===== config.mk =====
export PLATFORM = asap7
export DESIGN_NAME = wshb_rr_arbiter_flat
export DESIGN_NICKNAME = d
export VERILOG_FILES = /design/src/rtl/wshb_rr_arbiter_if.sv /design/src/rtl/wshb_rr_arbiter.sv /design/src/flat_wrapper.sv
export SDC_FILE = /design/constraint.sdc
export NUM_CORES = 1
export LEC_CHECK = 0
export BUFFER_PORTS_ARGS = -buffer_cell BUFx2_ASAP7_75t_R
export CORE_ASPECT_RATIO = 1.25
export CORE_UTILIZATION = 28
export CORNER = TC
export DETAILED_ROUTE_END_ITERATION = 10
export PLACE_DENSITY = 0.89
export RECOVER_POWER = 25
export SLEW_MARGIN = 40
export SYNTH_ARGS = -nofsm -noshare
export SYNTH_HDL_FRONTEND = slang
export SYNTH_SLANG_ARGS = --single-unit

===== constraint.sdc =====
# times in ps, capacitances in fF
create_clock -name wshb_clk -period 230 [get_ports wshb_clk]
set_input_delay 23 -clock wshb_clk [delete_from_list [all_inputs] [get_ports wshb_clk]]
set_output_delay 23 -clock wshb_clk [all_outputs]
set_load 3 [all_outputs]

===== src/rtl/wshb_rr_arbiter_if.sv =====
// Wishbone B4 bus bundle shared by the masters and the SDRAM controller port.
interface wshb_if;
  localparam int unsigned DW = 32;
  localparam int unsigned AW = 32;
  localparam int unsigned SW = DW / 8;

  logic          cyc;
  logic          stb;
  logic          we;
  logic [AW-1:0] adr;
  logic [DW-1:0] dat_ms;
  logic [DW-1:0] dat_sm;
  logic [SW-1:0] sel;
  logic [2:0]    cti;
  logic [1:0]    bte;
  logic          ack;
  logic          err;
  logic          rty;

  modport master (
    output cyc, stb, we, adr, dat_ms, sel, cti, bte,
    input  dat_sm, ack, err, rty
  );

  modport slave (
    input  cyc, stb, we, adr, dat_ms, sel, cti, bte,
    output dat_sm, ack, err, rty
  );
endinterface


===== src/rtl/wshb_rr_arbiter.sv =====
// Two-master Wishbone arbiter: cyc ownership, round-robin tie-break, ack quantum.
module wshb_rr_arbiter #(
  parameter  int unsigned QUANTUM = 64,
  localparam int unsigned CNT_W   = $clog2(QUANTUM + 1)
) (
  input  logic       wshb_clk,
  input  logic       wshb_rst,
  wshb_if.slave      wshb_ifs0,
  wshb_if.slave      wshb_ifs1,
  wshb_if.master     wshb_ifm,
  output logic [1:0] grant
);

  typedef enum logic [1:0] {
    IDLE = 2'b00,
    OWN0 = 2'b01,
    OWN1 = 2'b10
  } state_e;

  localparam logic [CNT_W-1:0] QMAX = CNT_W'(QUANTUM - 1);

  state_e           state_q, state_d;
  logic [CNT_W-1:0] qcnt_q, qcnt_d;
  logic             last_q, last_d;

  logic             qsat;
  logic             end0;
  logic             end1;

  // Quantum is spent once the counter has saturated; classic or end-of-burst beats may yield.
  assign qsat = (qcnt_q == QMAX);
  assign end0 = (wshb_ifs0.cti == 3'b000) || (wshb_ifs0.cti == 3'b111);
  assign end1 = (wshb_ifs1.cti == 3'b000) || (wshb_ifs1.cti == 3'b111);

  // Owner, quantum counter and last-owner registers.
  always_ff @(posedge wshb_clk) begin
    if (wshb_rst) begin
      state_q <= IDLE;
      qcnt_q  <= '0;
      last_q  <= 1'b1;
    end else begin
      state_q <= state_d;
      qcnt_q  <= qcnt_d;
      last_q  <= last_d;
    end
  end

  // Ownership decision: release hands over directly, quantum yield only on a burst boundary.
  always_comb begin
    state_d = state_q;
    qcnt_d  = qcnt_q;
    last_d  = last_q;

    case (state_q)
      IDLE: begin
        if (wshb_ifs0.cyc && wshb_ifs1.cyc) begin
          state_d = last_q ? OWN0 : OWN1;
        end else if (wshb_ifs0.cyc) begin
          state_d = OWN0;
        end else if (wshb_ifs1.cyc) begin
          state_d = OWN1;
        end
      end
      OWN0: begin
        if (!wshb_ifs0.cyc) begin
          state_d = wshb_ifs1.cyc ? OWN1 : IDLE;
        end else if (wshb_ifm.ack && end0 && qsat && wshb_ifs1.cyc) begin
          state_d = OWN1;
        end
      end
      OWN1: begin
        if (!wshb_ifs1.cyc) begin
          state_d = wshb_ifs0.cyc ? OWN0 : IDLE;
        end else if (wshb_ifm.ack && end1 && qsat && wshb_ifs0.cyc) begin
          state_d = OWN0;
        end
      end
      default: state_d = IDLE;
    endcase

    if (state_d != state_q) begin
      qcnt_d = '0;
    end else if (((state_q == OWN0) || (state_q == OWN1)) && wshb_ifm.ack && !qsat) begin
      qcnt_d = qcnt_q + CNT_W'(1);
    end

    if ((state_q == OWN0) && (state_d != OWN0)) begin
      last_d = 1'b0;
    end else if ((state_q == OWN1) && (state_d != OWN1)) begin
      last_d = 1'b1;
    end
  end

  // The owner encoding is the state register itself, so grant is a flop output.
  assign grant = state_q;

  // Bus steering from the registered owner; read data is broadcast, responses go to the owner only.
  always_comb begin
    wshb_ifm.cyc    = 1'b0;
    wshb_ifm.stb    = 1'b0;
    wshb_ifm.we     = 1'b0;
    wshb_ifm.adr    = '0;
    wshb_ifm.dat_ms = '0;
    wshb_ifm.sel    = '0;
    wshb_ifm.cti    = 3'b000;
    wshb_ifm.bte    = 2'b00;

    wshb_ifs0.dat_sm = wshb_ifm.dat_sm;
    wshb_ifs0.ack    = 1'b0;
    wshb_ifs0.err    = 1'b0;
    wshb_ifs0.rty    = 1'b0;
    wshb_ifs1.dat_sm = wshb_ifm.dat_sm;
    wshb_ifs1.ack    = 1'b0;
    wshb_ifs1.err    = 1'b0;
    wshb_ifs1.rty    = 1'b0;

    case (state_q)
      OWN0: begin
        wshb_ifm.cyc    = wshb_ifs0.cyc;
        wshb_ifm.stb    = wshb_ifs0.stb;
        wshb_ifm.we     = wshb_ifs0.we;
        wshb_ifm.adr    = wshb_ifs0.adr;
        wshb_ifm.dat_ms = wshb_ifs0.dat_ms;
        wshb_ifm.sel    = wshb_ifs0.sel;
        wshb_ifm.cti    = wshb_ifs0.cti;
        wshb_ifm.bte    = wshb_ifs0.bte;
        wshb_ifs0.ack   = wshb_ifm.ack;
        wshb_ifs0.err   = wshb_ifm.err;
        wshb_ifs0.rty   = wshb_ifm.rty;
      end
      OWN1: begin
        wshb_ifm.cyc    = wshb_ifs1.cyc;
        wshb_ifm.stb    = wshb_ifs1.stb;
        wshb_ifm.we     = wshb_ifs1.we;
        wshb_ifm.adr    = wshb_ifs1.adr;
        wshb_ifm.dat_ms = wshb_ifs1.dat_ms;
        wshb_ifm.sel    = wshb_ifs1.sel;
        wshb_ifm.cti    = wshb_ifs1.cti;
        wshb_ifm.bte    = wshb_ifs1.bte;
        wshb_ifs1.ack   = wshb_ifm.ack;
        wshb_ifs1.err   = wshb_ifm.err;
        wshb_ifs1.rty   = wshb_ifm.rty;
      end
      default: ;
    endcase
  end

endmodule


===== src/flat_wrapper.sv =====
// flat-port wrapper written by rule: the top's interface ports become plain ports
module wshb_rr_arbiter_flat 
#(
  parameter  int unsigned QUANTUM = 64,
  localparam int unsigned CNT_W   = $clog2(QUANTUM + 1)
)
  (wshb_clk, wshb_rst, grant, wshb_ifs0_cyc, wshb_ifs0_stb, wshb_ifs0_we, wshb_ifs0_adr, wshb_ifs0_dat_ms, wshb_ifs0_sel, wshb_ifs0_cti, wshb_ifs0_bte, wshb_ifs0_dat_sm, wshb_ifs0_ack, wshb_ifs0_err, wshb_ifs0_rty, wshb_ifs1_cyc, wshb_ifs1_stb, wshb_ifs1_we, wshb_ifs1_adr, wshb_ifs1_dat_ms, wshb_ifs1_sel, wshb_ifs1_cti, wshb_ifs1_bte, wshb_ifs1_dat_sm, wshb_ifs1_ack, wshb_ifs1_err, wshb_ifs1_rty, wshb_ifm_cyc, wshb_ifm_stb, wshb_ifm_we, wshb_ifm_adr, wshb_ifm_dat_ms, wshb_ifm_sel, wshb_ifm_cti, wshb_ifm_bte, wshb_ifm_dat_sm, wshb_ifm_ack, wshb_ifm_err, wshb_ifm_rty);
  wshb_if wshb_ifs0_i ();
  wshb_if wshb_ifs1_i ();
  wshb_if wshb_ifm_i ();
  input  logic wshb_clk;
  input  logic wshb_rst;
  output logic [1:0] grant;
  input wire logic [$bits(wshb_ifs0_i.cyc)-1:0] wshb_ifs0_cyc;
  input wire logic [$bits(wshb_ifs0_i.stb)-1:0] wshb_ifs0_stb;
  input wire logic [$bits(wshb_ifs0_i.we)-1:0] wshb_ifs0_we;
  input wire logic [$bits(wshb_ifs0_i.adr)-1:0] wshb_ifs0_adr;
  input wire logic [$bits(wshb_ifs0_i.dat_ms)-1:0] wshb_ifs0_dat_ms;
  input wire logic [$bits(wshb_ifs0_i.sel)-1:0] wshb_ifs0_sel;
  input wire logic [$bits(wshb_ifs0_i.cti)-1:0] wshb_ifs0_cti;
  input wire logic [$bits(wshb_ifs0_i.bte)-1:0] wshb_ifs0_bte;
  output wire logic [$bits(wshb_ifs0_i.dat_sm)-1:0] wshb_ifs0_dat_sm;
  output wire logic [$bits(wshb_ifs0_i.ack)-1:0] wshb_ifs0_ack;
  output wire logic [$bits(wshb_ifs0_i.err)-1:0] wshb_ifs0_err;
  output wire logic [$bits(wshb_ifs0_i.rty)-1:0] wshb_ifs0_rty;
  input wire logic [$bits(wshb_ifs1_i.cyc)-1:0] wshb_ifs1_cyc;
  input wire logic [$bits(wshb_ifs1_i.stb)-1:0] wshb_ifs1_stb;
  input wire logic [$bits(wshb_ifs1_i.we)-1:0] wshb_ifs1_we;
  input wire logic [$bits(wshb_ifs1_i.adr)-1:0] wshb_ifs1_adr;
  input wire logic [$bits(wshb_ifs1_i.dat_ms)-1:0] wshb_ifs1_dat_ms;
  input wire logic [$bits(wshb_ifs1_i.sel)-1:0] wshb_ifs1_sel;
  input wire logic [$bits(wshb_ifs1_i.cti)-1:0] wshb_ifs1_cti;
  input wire logic [$bits(wshb_ifs1_i.bte)-1:0] wshb_ifs1_bte;
  output wire logic [$bits(wshb_ifs1_i.dat_sm)-1:0] wshb_ifs1_dat_sm;
  output wire logic [$bits(wshb_ifs1_i.ack)-1:0] wshb_ifs1_ack;
  output wire logic [$bits(wshb_ifs1_i.err)-1:0] wshb_ifs1_err;
  output wire logic [$bits(wshb_ifs1_i.rty)-1:0] wshb_ifs1_rty;
  output wire logic [$bits(wshb_ifm_i.cyc)-1:0] wshb_ifm_cyc;
  output wire logic [$bits(wshb_ifm_i.stb)-1:0] wshb_ifm_stb;
  output wire logic [$bits(wshb_ifm_i.we)-1:0] wshb_ifm_we;
  output wire logic [$bits(wshb_ifm_i.adr)-1:0] wshb_ifm_adr;
  output wire logic [$bits(wshb_ifm_i.dat_ms)-1:0] wshb_ifm_dat_ms;
  output wire logic [$bits(wshb_ifm_i.sel)-1:0] wshb_ifm_sel;
  output wire logic [$bits(wshb_ifm_i.cti)-1:0] wshb_ifm_cti;
  output wire logic [$bits(wshb_ifm_i.bte)-1:0] wshb_ifm_bte;
  input wire logic [$bits(wshb_ifm_i.dat_sm)-1:0] wshb_ifm_dat_sm;
  input wire logic [$bits(wshb_ifm_i.ack)-1:0] wshb_ifm_ack;
  input wire logic [$bits(wshb_ifm_i.err)-1:0] wshb_ifm_err;
  input wire logic [$bits(wshb_ifm_i.rty)-1:0] wshb_ifm_rty;
  assign wshb_ifs0_i.cyc = wshb_ifs0_cyc;
  assign wshb_ifs0_i.stb = wshb_ifs0_stb;
  assign wshb_ifs0_i.we = wshb_ifs0_we;
  assign wshb_ifs0_i.adr = wshb_ifs0_adr;
  assign wshb_ifs0_i.dat_ms = wshb_ifs0_dat_ms;
  assign wshb_ifs0_i.sel = wshb_ifs0_sel;
  assign wshb_ifs0_i.cti = wshb_ifs0_cti;
  assign wshb_ifs0_i.bte = wshb_ifs0_bte;
  assign wshb_ifs0_dat_sm = wshb_ifs0_i.dat_sm;
  assign wshb_ifs0_ack = wshb_ifs0_i.ack;
  assign wshb_ifs0_err = wshb_ifs0_i.err;
  assign wshb_ifs0_rty = wshb_ifs0_i.rty;
  assign wshb_ifs1_i.cyc = wshb_ifs1_cyc;
  assign wshb_ifs1_i.stb = wshb_ifs1_stb;
  assign wshb_ifs1_i.we = wshb_ifs1_we;
  assign wshb_ifs1_i.adr = wshb_ifs1_adr;
  assign wshb_ifs1_i.dat_ms = wshb_ifs1_dat_ms;
  assign wshb_ifs1_i.sel = wshb_ifs1_sel;
  assign wshb_ifs1_i.cti = wshb_ifs1_cti;
  assign wshb_ifs1_i.bte = wshb_ifs1_bte;
  assign wshb_ifs1_dat_sm = wshb_ifs1_i.dat_sm;
  assign wshb_ifs1_ack = wshb_ifs1_i.ack;
  assign wshb_ifs1_err = wshb_ifs1_i.err;
  assign wshb_ifs1_rty = wshb_ifs1_i.rty;
  assign wshb_ifm_cyc = wshb_ifm_i.cyc;
  assign wshb_ifm_stb = wshb_ifm_i.stb;
  assign wshb_ifm_we = wshb_ifm_i.we;
  assign wshb_ifm_adr = wshb_ifm_i.adr;
  assign wshb_ifm_dat_ms = wshb_ifm_i.dat_ms;
  assign wshb_ifm_sel = wshb_ifm_i.sel;
  assign wshb_ifm_cti = wshb_ifm_i.cti;
  assign wshb_ifm_bte = wshb_ifm_i.bte;
  assign wshb_ifm_i.dat_sm = wshb_ifm_dat_sm;
  assign wshb_ifm_i.ack = wshb_ifm_ack;
  assign wshb_ifm_i.err = wshb_ifm_err;
  assign wshb_ifm_i.rty = wshb_ifm_rty;
  wshb_rr_arbiter #(.QUANTUM(QUANTUM)) u_core (.wshb_clk(wshb_clk), .wshb_rst(wshb_rst), .wshb_ifs0(wshb_ifs0_i), .wshb_ifs1(wshb_ifs1_i), .wshb_ifm(wshb_ifm_i), .grant(grant));
endmodule

==> impl_metrics.toml, run 1 <==
[timing]
fmax_mhz = 3709
finalMaxSlewViolations = 0
hold_viol_final = 0
setup_viol = 91
rsz0062_at_grt = "yes"
period_needed_ps = 269.6
maxSlewHeadroom = 0.8485
fin_skew_ps = 1.555
whs_ps = 12.63
period_share = 1.172
worst_pin_slew_ps = 48.47
worst_slack_ps = -39.64

[routing]
wl_per_cell_um = 2.976
dr.pass1.iters = 4
routed_wl_mm = 1.619
postRouteAntennaNets = 0
drtIter0Drc = 77
via_count = 3771
route.detailed.vias_per_inst = 6.932
route.detailed.drc = 0

[clock_network]
path_clk_slew_ps = 16
h-tree-depth = 1
cts_buffers = 3
cts_tree = "done"
clk_latency_ps = 48
clockRootBuffer = "BUFx4"
clk_path_buf_depth = 2
cts_num_sinks = 10

[min_path]
hold_class = "in -> reg"

[power]
leakage_nw = 67.26
peakVddDrop_mv = 3.484
p_per_area_nw_per_um2 = 9761

[critical_path]
rr_worst_depth = 8
crit_start = "u_core.grant[0]$_SDFF_PP0_"
critPathCaptureType = "output pin"
reg2reg_from = "u_core.grant[0]$_SDFF_PP0_"
rr_endpoint = "u_core.qcnt_q[3]$_SDFFE_PP0P_"
rrSetupSlack_ps = -26
crit_type = "reg -> out"
crit_end = "wshb_ifm_adr[17]"
startpoint_type = "register"
required_ps = 207
cp.arrival_ps = 247
crit_fanout = 19

[global_routing]
grt_max_degree = 39
grt_pass1_vias = 3530
grt_pass1_wl_mm = 2.016
overflow = 0
grt_usage = 0.1199

[synth]
ys_warn_count = 1
syn_nets = 436
synth_cells = 247
syn_area_per_cell_um2 = 0.1087
ys_seq_elements = 10
async_flop_share = 0
syn_area_um2 = 26.86
synth_flop_cell = "DFFHQNx1"
synth_cell_type_count = 31
yosysSeqAreaShare = 0.1086

[placement]
portBuffers = 240
gp_congestion = 0.6183
dp_cells = 511
hpwlAfterDp_mm = 1.231

[floorplanning]
die_area_um2 = 139.3
core-area_um2 = 93.90
die_width_um = 10.76
rows = 40
initial_core_util = 0.2860
fp.dieH_um = 12.95
boundaryPins = 337

[cells_and_area]
drive_above_1_share = 0.8297
areaGrowthSynthToFinish_pct = 102.7
finalNonFillerCells = 544
antenna_cells = 0
nets = 654
n_fill_cell = 447

[flow_run]
maxCapViolCount = 0

[outcome]
violations = "negative setup slack"
outcome = "finished, violations left"
==> flip-flops by register name (all words and copies together) (netlist names) <==
| signal | count |
|---|---|
| u_core.grant | 2 |
| u_core.qcnt_q | 7 |
| u_core.last_q | 1 |
==> synth_stat cells (2+ instances only) <==
library cell,number,share of area
AND2x2,3,0.0098
AND3x1,12,0.039
AND4x1,2,0.0076
AO21x1,5,0.016
AO22x1,75,0.37
AOI21x1,6,0.026
BUFx2,80,0.22
DFFHQNx1,10,0.11
INVx1,6,0.0098
NAND2x1,5,0.016
NOR2x1,8,0.026
NOR3x1,2,0.012
OA211x2,7,0.030
OA21x2,4,0.015
OR2x2,3,0.0098
XNOR2x1,4,0.026
==> through the flow <==
step	setup WS, ps	power (mW)	utilization	TNS, ps	area [um^2]
floorplan	-11.84	0.2531	-	-224.0	27.51
detailed placement	-17.46	0.3434	0.4652	-721.8	43.68
CTS	-41.39	0.4560	0.5199	-2949	48.81
global route	-47.01	0.5470	0.5798	-3565	54.44
finish	-39.64	0.5314	0.5798	-2995	54.44
global placement	-11.78	0.3396	0.4652	-489.0	43.68
==> layout by cell type, fill, tap and decap left out, types with 4 or more instances in the layout <==
master / Yosys / layout
AND3x1: 12 / 11
AO22x1: 75 / 17
AO22x2: 0 / 58
AOI21x1: 6 / 6
BUFx12f: 0 / 10
BUFx2: 80 / 159
BUFx3: 1 / 55
BUFx6f: 0 / 67
DFFHQNx1: 10 / 10
INVx1: 6 / 6
NAND2x1: 5 / 4
NOR2x1: 8 / 7
OA211x2: 7 / 7
OA21x2: 4 / 4
XNOR2x1: 4 / 4
==> how the worst min path moves through the flow <==
stage	from	end	depth (start not counted)
floorplan	wshb_rst	u_core.grant[1]$_SDFF_PP0_	1
finish	wshb_rst	u_core.grant[1]$_SDFF_PP0_	3
global route	wshb_rst	u_core.grant[1]$_SDFF_PP0_	3
global placement	wshb_rst	u_core.grant[1]$_SDFF_PP0_	2
CTS	wshb_rst	u_core.grant[1]$_SDFF_PP0_	3
detailed placement	wshb_rst	u_core.grant[1]$_SDFF_PP0_	2
==> kinds of logic after synthesis <==
group | share of synthesized area
XOR/XNOR | 0.03257
flip-flops | 0.1086
buffers and inverters | 0.2394
AO/OA/AOI/OAI | 0.4750
AND/OR/NAND/NOR | 0.1444
==> metal layers <==
metal	global-route usage	part of all wire	vias up	wire, um
M7	0	0	-	0
M6	0.003744	0.0019	0	3
M5	0.07551	0.11	22	173
M4	0.09166	0.20	233	327
M3	0.2124	0.42	405	675
M2	0.2177	0.27	1818	439
M1	-	-	1293	-
==> worst max-delay path: stages, from the launching register on <==
cell,delay (ps)
DFFHQNx1,55
BUFx3,27
INVx3,12
AND2x6,32
BUFx12f,24
AO22x1,26
BUFx3,22
==> report_power, final <==
part | internal [mW] | switching [mW] | total [mW]
registers | 0.0549 | 0.00141 | 0.0563
logic | 0.248 | 0.176 | 0.424
clock network | 0.0313 | 0.0194 | 0.0507
total | 0.335 | 0.197 | 0.531
==> timing repair <==
item	4_1_cts	5_1_grt
gates resized for setup	114	110
setup buffers	7	7
endpoints found under the setup margin	91	92
endpoints found under the hold margin	1	0
hold buffers	1	0
pin swaps	10	18
cloned	3	13
==> area by class of cell <==
type,count,area (um^2),share of cell area
sequential,10,2.916,0.05356
multi-input combinational,149,19.32,0.3548
timing repair buffer,293,29.03,0.5332
tap,80,2.333,0.04285
clock buffer,4,0.4228,0.007766
inverter,8,0.4228,0.007766
(Power assumes the default switching activity.)
==> inputs of run 2 (changes only) <==
- CELL_PAD_IN_SITES_DETAIL_PLACEMENT: default -> 1
- CELL_PAD_IN_SITES_GLOBAL_PLACEMENT: default -> 2
- CORE_MARGIN: default -> 1
- CORE_UTILIZATION: 28 -> 12
- PLACE_DENSITY: 0.89 -> 0.88
==> run 2 against run 1 <==
- the run still ends with negative setup slack unresolved
- sequential cell count unchanged
- clock power shrank 1%
- fmax rose by 0.28%
- largest cell class unchanged
==> impl_metrics.toml, run 2 (synthesized netlist as in run 1, its figures left out) <==
[outcome]
outcome = "finished, violations left"
violations = "negative setup slack"

[clock_network]
cts_buffers = 3
cts_num_sinks = 10
cts_tree = "done"
path_clk_slew_ps = 16
clk_latency_ps = 48
clk_path_buf_depth = 2
clockRootBuffer = "BUFx4"
h-tree-depth = 1

[floorplanning]
die_area_um2 = 288.0
rows = 61
fp.dieH_um = 18.73
boundaryPins = 337
core-area_um2 = 219.7
die_width_um = 15.38
initial_core_util = 0.1223

[timing]
finalMaxSlewViolations = 0
maxSlewHeadroom = 0.8428
worst_pin_slew_ps = 50.31
fin_skew_ps = 1.769
tns_ps = -2757
period_needed_ps = 268.9
rsz0062_at_grt = "yes"
period_share = 1.169
hold_viol_final = 0
worst_slack_ps = -38.90
setup_viol = 91
fmax_mhz = 3719

[placement]
portBuffers = 240
hpwlAfterDp_mm = 1.263
gp_congestion = 0.5425

[cells_and_area]
areaGrowthSynthToFinish_pct = 99.13
drive_above_1_share = 0.8154
regMostFlops = "u_core.qcnt_q"
final_cell_mix = "BUFx2, BUFx6f, AO22x2"
largest_register_ffs = 7
nets = 645
antenna_cells = 0
final_common_cell = "BUFx2"

[critical_path]
slowest_stage = "DFFHQNx1"
startpoint_type = "register"
cp_slowest_stage_delay_ps = 54
crit_type = "reg -> out"
rrSetupSlack_ps = -32
path_cells = "BUFx3, INVx2, AND2x6, BUFx6f, AO22x1, BUFx2"
critPathCaptureType = "output pin"
path_depth = 6
rr_worst_depth = 7
worst-path-buf-inv = 4
crit_fanout = 11
cp.arrival_ps = 246
required_ps = 207
path_delay_family = "buffers and inverters"

[routing]
routed_wl_mm = 1.539
wl_per_cell_um = 2.667
postRouteAntennaNets = 0
route.m3.wl_um = 696
dr.pass1.iters = 4
drtIter0Drc = 44
via_count = 3428
wl_m4_um = 269
route.detailed.drc = 0
wl_m2_um = 413
route.detailed.vias_per_inst = 5.941

[flow_run]
maxCapViolCount = 0

[power]
p_per_area_nw_per_um2 = 9410
leakage_nw = 62.09
peakVddDrop_mv = 1.938
p_total_mw = 0.5033

[global_routing]
grt_pass1_wl_mm = 1.998
grt_pass1_vias = 3423
grt_usage = 0.05656
grt_max_degree = 25
overflow = 0

[min_path]
hold_class = "in -> reg"
holdPathStages = 3
-- run 2: changes by cell type in the layout (fill, tap and decap cells not counted) --
cell,change
INVx4,-1
BUFx12f,-1
AND2x4,-1
BUFx3,-9
AO22x2,-6
AO22x1,+6
BUFx6f,-13
DFFHQNx1,-1
BUFx4f,-2
BUFx2,+17
INVx2,+1
DFFHQNx2,+1
-- run 2: path summary, 6_finish.rpt --
check	end	start
max	wshb_ifm_adr[28]	u_core.grant[0]$_SDFF_PP0_
max reg2reg	u_core.qcnt_q[5]$_SDFFE_PP0P_	u_core.grant[1]$_SDFF_PP0_
min	u_core.grant[1]$_SDFF_PP0_	wshb_rst
min reg2reg	u_core.last_q$_SDFFE_PP1P_	u_core.last_q$_SDFFE_PP1P_
-- run 2: stage by stage --
stage	instances	hold WS (ps)	utilization	setup slack (ps)	area, um^2
5_1_grt	577	13.44	0.2434	-46.84	53.48
2_1_floorplan	247	17.71	-	-11.84	27.51
3_3_place_gp	554	46.09	0.2053	-21.19	45.11
3_5_place_dp	554	46.09	0.2053	-26.39	45.11
4_1_cts	567	11.98	0.2201	-36.86	48.35
6_report	577	11.86	0.2434	-38.90	53.48
-- run 2: worst register-to-register path, stage by stage (launching register included) --
cell and delay, ps:
DFFHQNx2 68, BUFx3 25, BUFx6f 16, XOR2x1 25, AND3x4 32, AND4x1 34
XNOR2x1 23, OA211x2 27
-- run 2: final cells by class --
class	instances	area (um^2)
multi-input combinational	148	19.09
tap	122	3.558
clock buffer	4	0.4228
timing repair buffer	285	27.09
sequential	10	2.931
inverter	8	0.3937
fill	1169	166.2
-- run 2: timing repair --
item                                    4_1_cts  5_1_grt
cloned                                        1        7
pin swaps                                    11        8
hold endpoints to repair                      1        0
hold buffers                                  1        0
endpoints found under the setup margin       91       92
gates resized for setup                      57      117
setup buffers                                 7        5
-- run 2: power by group --
part           internal, mW  switching (mW)
sequential           0.0551         0.00194
combinational         0.226           0.170
clock                0.0313          0.0187
total                 0.313           0.190
-- run 2: layer usage --
metal / up-vias / part of all wire / track usage
M1: 1276 / - / -
M2: 1648 / 0.27 / 0.08667
M3: 292 / 0.45 / 0.1137
M4: 185 / 0.17 / 0.04073
M5: 27 / 0.10 / 0.03717
M6: 0 / 0.0026 / 0.002213
M7: - / 0 / 0
==> inputs of run 3 (changes only) <==
- BUFFER_PORTS_ARGS: -buffer_cell BUFx2_ASAP7_75t_R -> default
- CORE_UTILIZATION: 12 -> 25
- DONT_BUFFER_PORTS: default -> 1
- PLACE_DENSITY: 0.88 -> default
- PLACE_DENSITY_LB_ADDON: default -> 0.1
==> run 3 against run 2 <==
- the flow still finishes with violations (negative setup slack)
- via count decreased by 26%
- sequential cell count unchanged
- clock-buffer cell count unchanged
- clock power increased by 2%
- final area decreased by 35%
- first-iteration DRC count decreased by 16%
- non-clock buffer count decreased by 228
- final cell count decreased by 46%
- combinational power decreased by 31%
- sequential power decreased by 1%
- power decreased by 24%
- wire length decreased by 21%
- critical endpoint is now wshb_ifm_dat_ms[16]
- largest cell class is now multi-input combinational cells
==> impl_metrics.toml, run 3 (synthesized netlist as in run 1, its figures left out) <==
[outcome]
outcome = "finished, violations left"
violations = "negative setup slack"

[timing]
worst_slack_ps = -28.65
fmax_mhz = 3866
fin_skew_ps = 2.583
rsz0062_at_grt = "yes"
hold_viol_final = 0
maxSlewHeadroom = 0.8423
worst_pin_slew_ps = 50.47
finalMaxSlewViolations = 0
period_needed_ps = 258.6
setup_viol = 86
period_share = 1.125

[critical_path]
slowest_stage = "DFFHQNx1"
reg2reg_from = "u_core.qcnt_q[2]$_SDFFE_PP0P_"
cp_slowest_stage_delay_ps = 54
crit_type = "reg -> out"
path_cells = "BUFx3, BUFx6f, AND2x6, BUFx12f, AO22x2"
path_delay_family = "buffers and inverters"
crit_fanout = 7
rr_endpoint = "u_core.qcnt_q[3]$_SDFFE_PP0P_"
critPathCaptureType = "output pin"
startpoint_type = "register"
rrSetupSlack_ps = -15
cp.arrival_ps = 236
required_ps = 207
rr_worst_depth = 5
worst-path-buf-inv = 3

[floorplanning]
rows = 42
fp.dieH_um = 13.59
boundaryPins = 337
core-area_um2 = 104.7
initial_core_util = 0.2565
die_area_um2 = 153.1
die_width_um = 11.27

[global_routing]
overflow = 0
grt_max_degree = 31
grt_pass1_wl_mm = 1.540
grt_pass1_vias = 2583
grt_usage = 0.08263

[clock_network]
clk_path_buf_depth = 2
path_clk_slew_ps = 16
cts_tree = "done"
clk_latency_ps = 49
cts_buffers = 3
h-tree-depth = 1
clockRootBuffer = "BUFx4"
cts_num_sinks = 10

[cells_and_area]
largest_register_ffs = 7
antenna_cells = 0
final_cell_mix = "AO22x2, BUFx3, BUFx6f, DFFHQNx1"
n_fill_cell = 566
fin_area_um2 = 34.60
final_common_cell = "AO22x2"
areaGrowthSynthToFinish_pct = 28.83
regMostFlops = "u_core.qcnt_q"
nets = 419
drive_above_1_share = 0.7511

[min_path]
min_to = "u_core.grant[1]$_SDFF_PP0_"
hold_class = "in -> reg"
min_from = "wshb_rst"
holdPathStages = 3

[routing]
wl_m4_um = 213
route.detailed.vias_per_inst = 8.099
postRouteAntennaNets = 0
route.m3.wl_um = 505
wl_per_cell_um = 3.866
routed_wl_mm = 1.210
dr.pass1.iters = 2
via_count = 2535
route.detailed.drc = 0
wl_m2_um = 307
drtIter0Drc = 37

[power]
p_per_area_nw_per_um2 = 11040
p_total_mw = 0.3821
peakVddDrop_mv = 2.757
leakage_nw = 40.14

[placement]
dpl_cell_area_um2 = 26.65
hpwlAfterDp_um = 940.1
portBuffers = 0
gp_congestion = 0.5639

[flow_run]
maxCapViolCount = 0
[run 3: changes by cell type in the layout (fill, tap and decap cells not counted), sizes merged]
cell	previous run	this run
AND2	4	6
BUF	289	61
[run 3: worst max path at each step]
stage	to	cells past startpoint	slack, ps	from
final	wshb_ifm_dat_ms[16]	5	-29	u_core.grant[0]$_SDFF_PP0_
after detailed placement	u_core.qcnt_q[3]$_SDFFE_PP0P_	5	-17	u_core.qcnt_q[3]$_SDFFE_PP0P_
after global routing	wshb_ifm_cti[1]	5	-35	u_core.grant[0]$_SDFF_PP0_
after CTS	wshb_ifm_dat_ms[27]	5	-29	u_core.grant[0]$_SDFF_PP0_
after floorplan	u_core.qcnt_q[5]$_SDFFE_PP0P_	6	-12	u_core.grant[0]$_SDFF_PP0_
after global placement	u_core.qcnt_q[3]$_SDFFE_PP0P_	5	-14	u_core.qcnt_q[3]$_SDFFE_PP0P_
[run 3: metal layers]
| metal | vias to the layer above | global-route usage | share of wire |
|---|---|---|---|
| M6 | 0 | 0.004279 | 0.0041 |
| M4 | 242 | 0.06833 | 0.18 |
| M2 | 1147 | 0.1217 | 0.25 |
| M5 | 23 | 0.06504 | 0.15 |
| M1 | 827 | - | - |
| M7 | - | 0 | 0 |
| M3 | 296 | 0.1544 | 0.42 |
[run 3: tightest hold or removal path: cells and delay by family]
| family | cells | cell delay (ps) |
|---|---|---|
| buf+inv | 2 | 32 |
| compound gates | 1 | 8 |
[run 3: timing repair]
item / 4_1_cts / 5_1_grt
gates resized for setup: 95 / 12
setup buffers: 9 / 4
pin swaps: 69 / 38
hold buffers: 2 / 0
endpoints found under the hold margin: 3 / 0
gates cloned: 16 / 3
setup endpoints to repair: 90 / 90
[run 3: layout make-up]
class / instances / area [um^2] / share of cell area
Multi-Input combinational cell: 150 / 20.09 / 0.5807
Timing Repair Buffer: 57 / 8.311 / 0.2402
Sequential cell: 10 / 2.916 / 0.08428
Tap cell: 84 / 2.449 / 0.07080
Clock buffer: 4 / 0.4228 / 0.01222
Inverter: 8 / 0.4082 / 0.01180
[run 3: stage by stage]
stage	hold WS (ps)	setup TNS (ps)	std cells	utilization	setup WS, ps
2_1_floorplan	17.71	-224.0	247	-	-11.84
3_3_place_gp	18.45	-238.6	277	0.2545	-13.86
3_5_place_dp	18.49	-400.5	277	0.2545	-17.10
4_1_cts	2.629	-2089	308	0.3179	-29.25
5_1_grt	3.287	-2498	313	0.3304	-34.79
6_report	2.706	-1906	313	0.3304	-28.65
[run 3: where the power goes]
| group | switching (mW) | internal, mW |
|---|---|---|
| logic | 0.138 | 0.137 |
| clock network | 0.0197 | 0.0314 |
| registers | 0.00135 | 0.0548 |
| total | 0.159 | 0.223 |
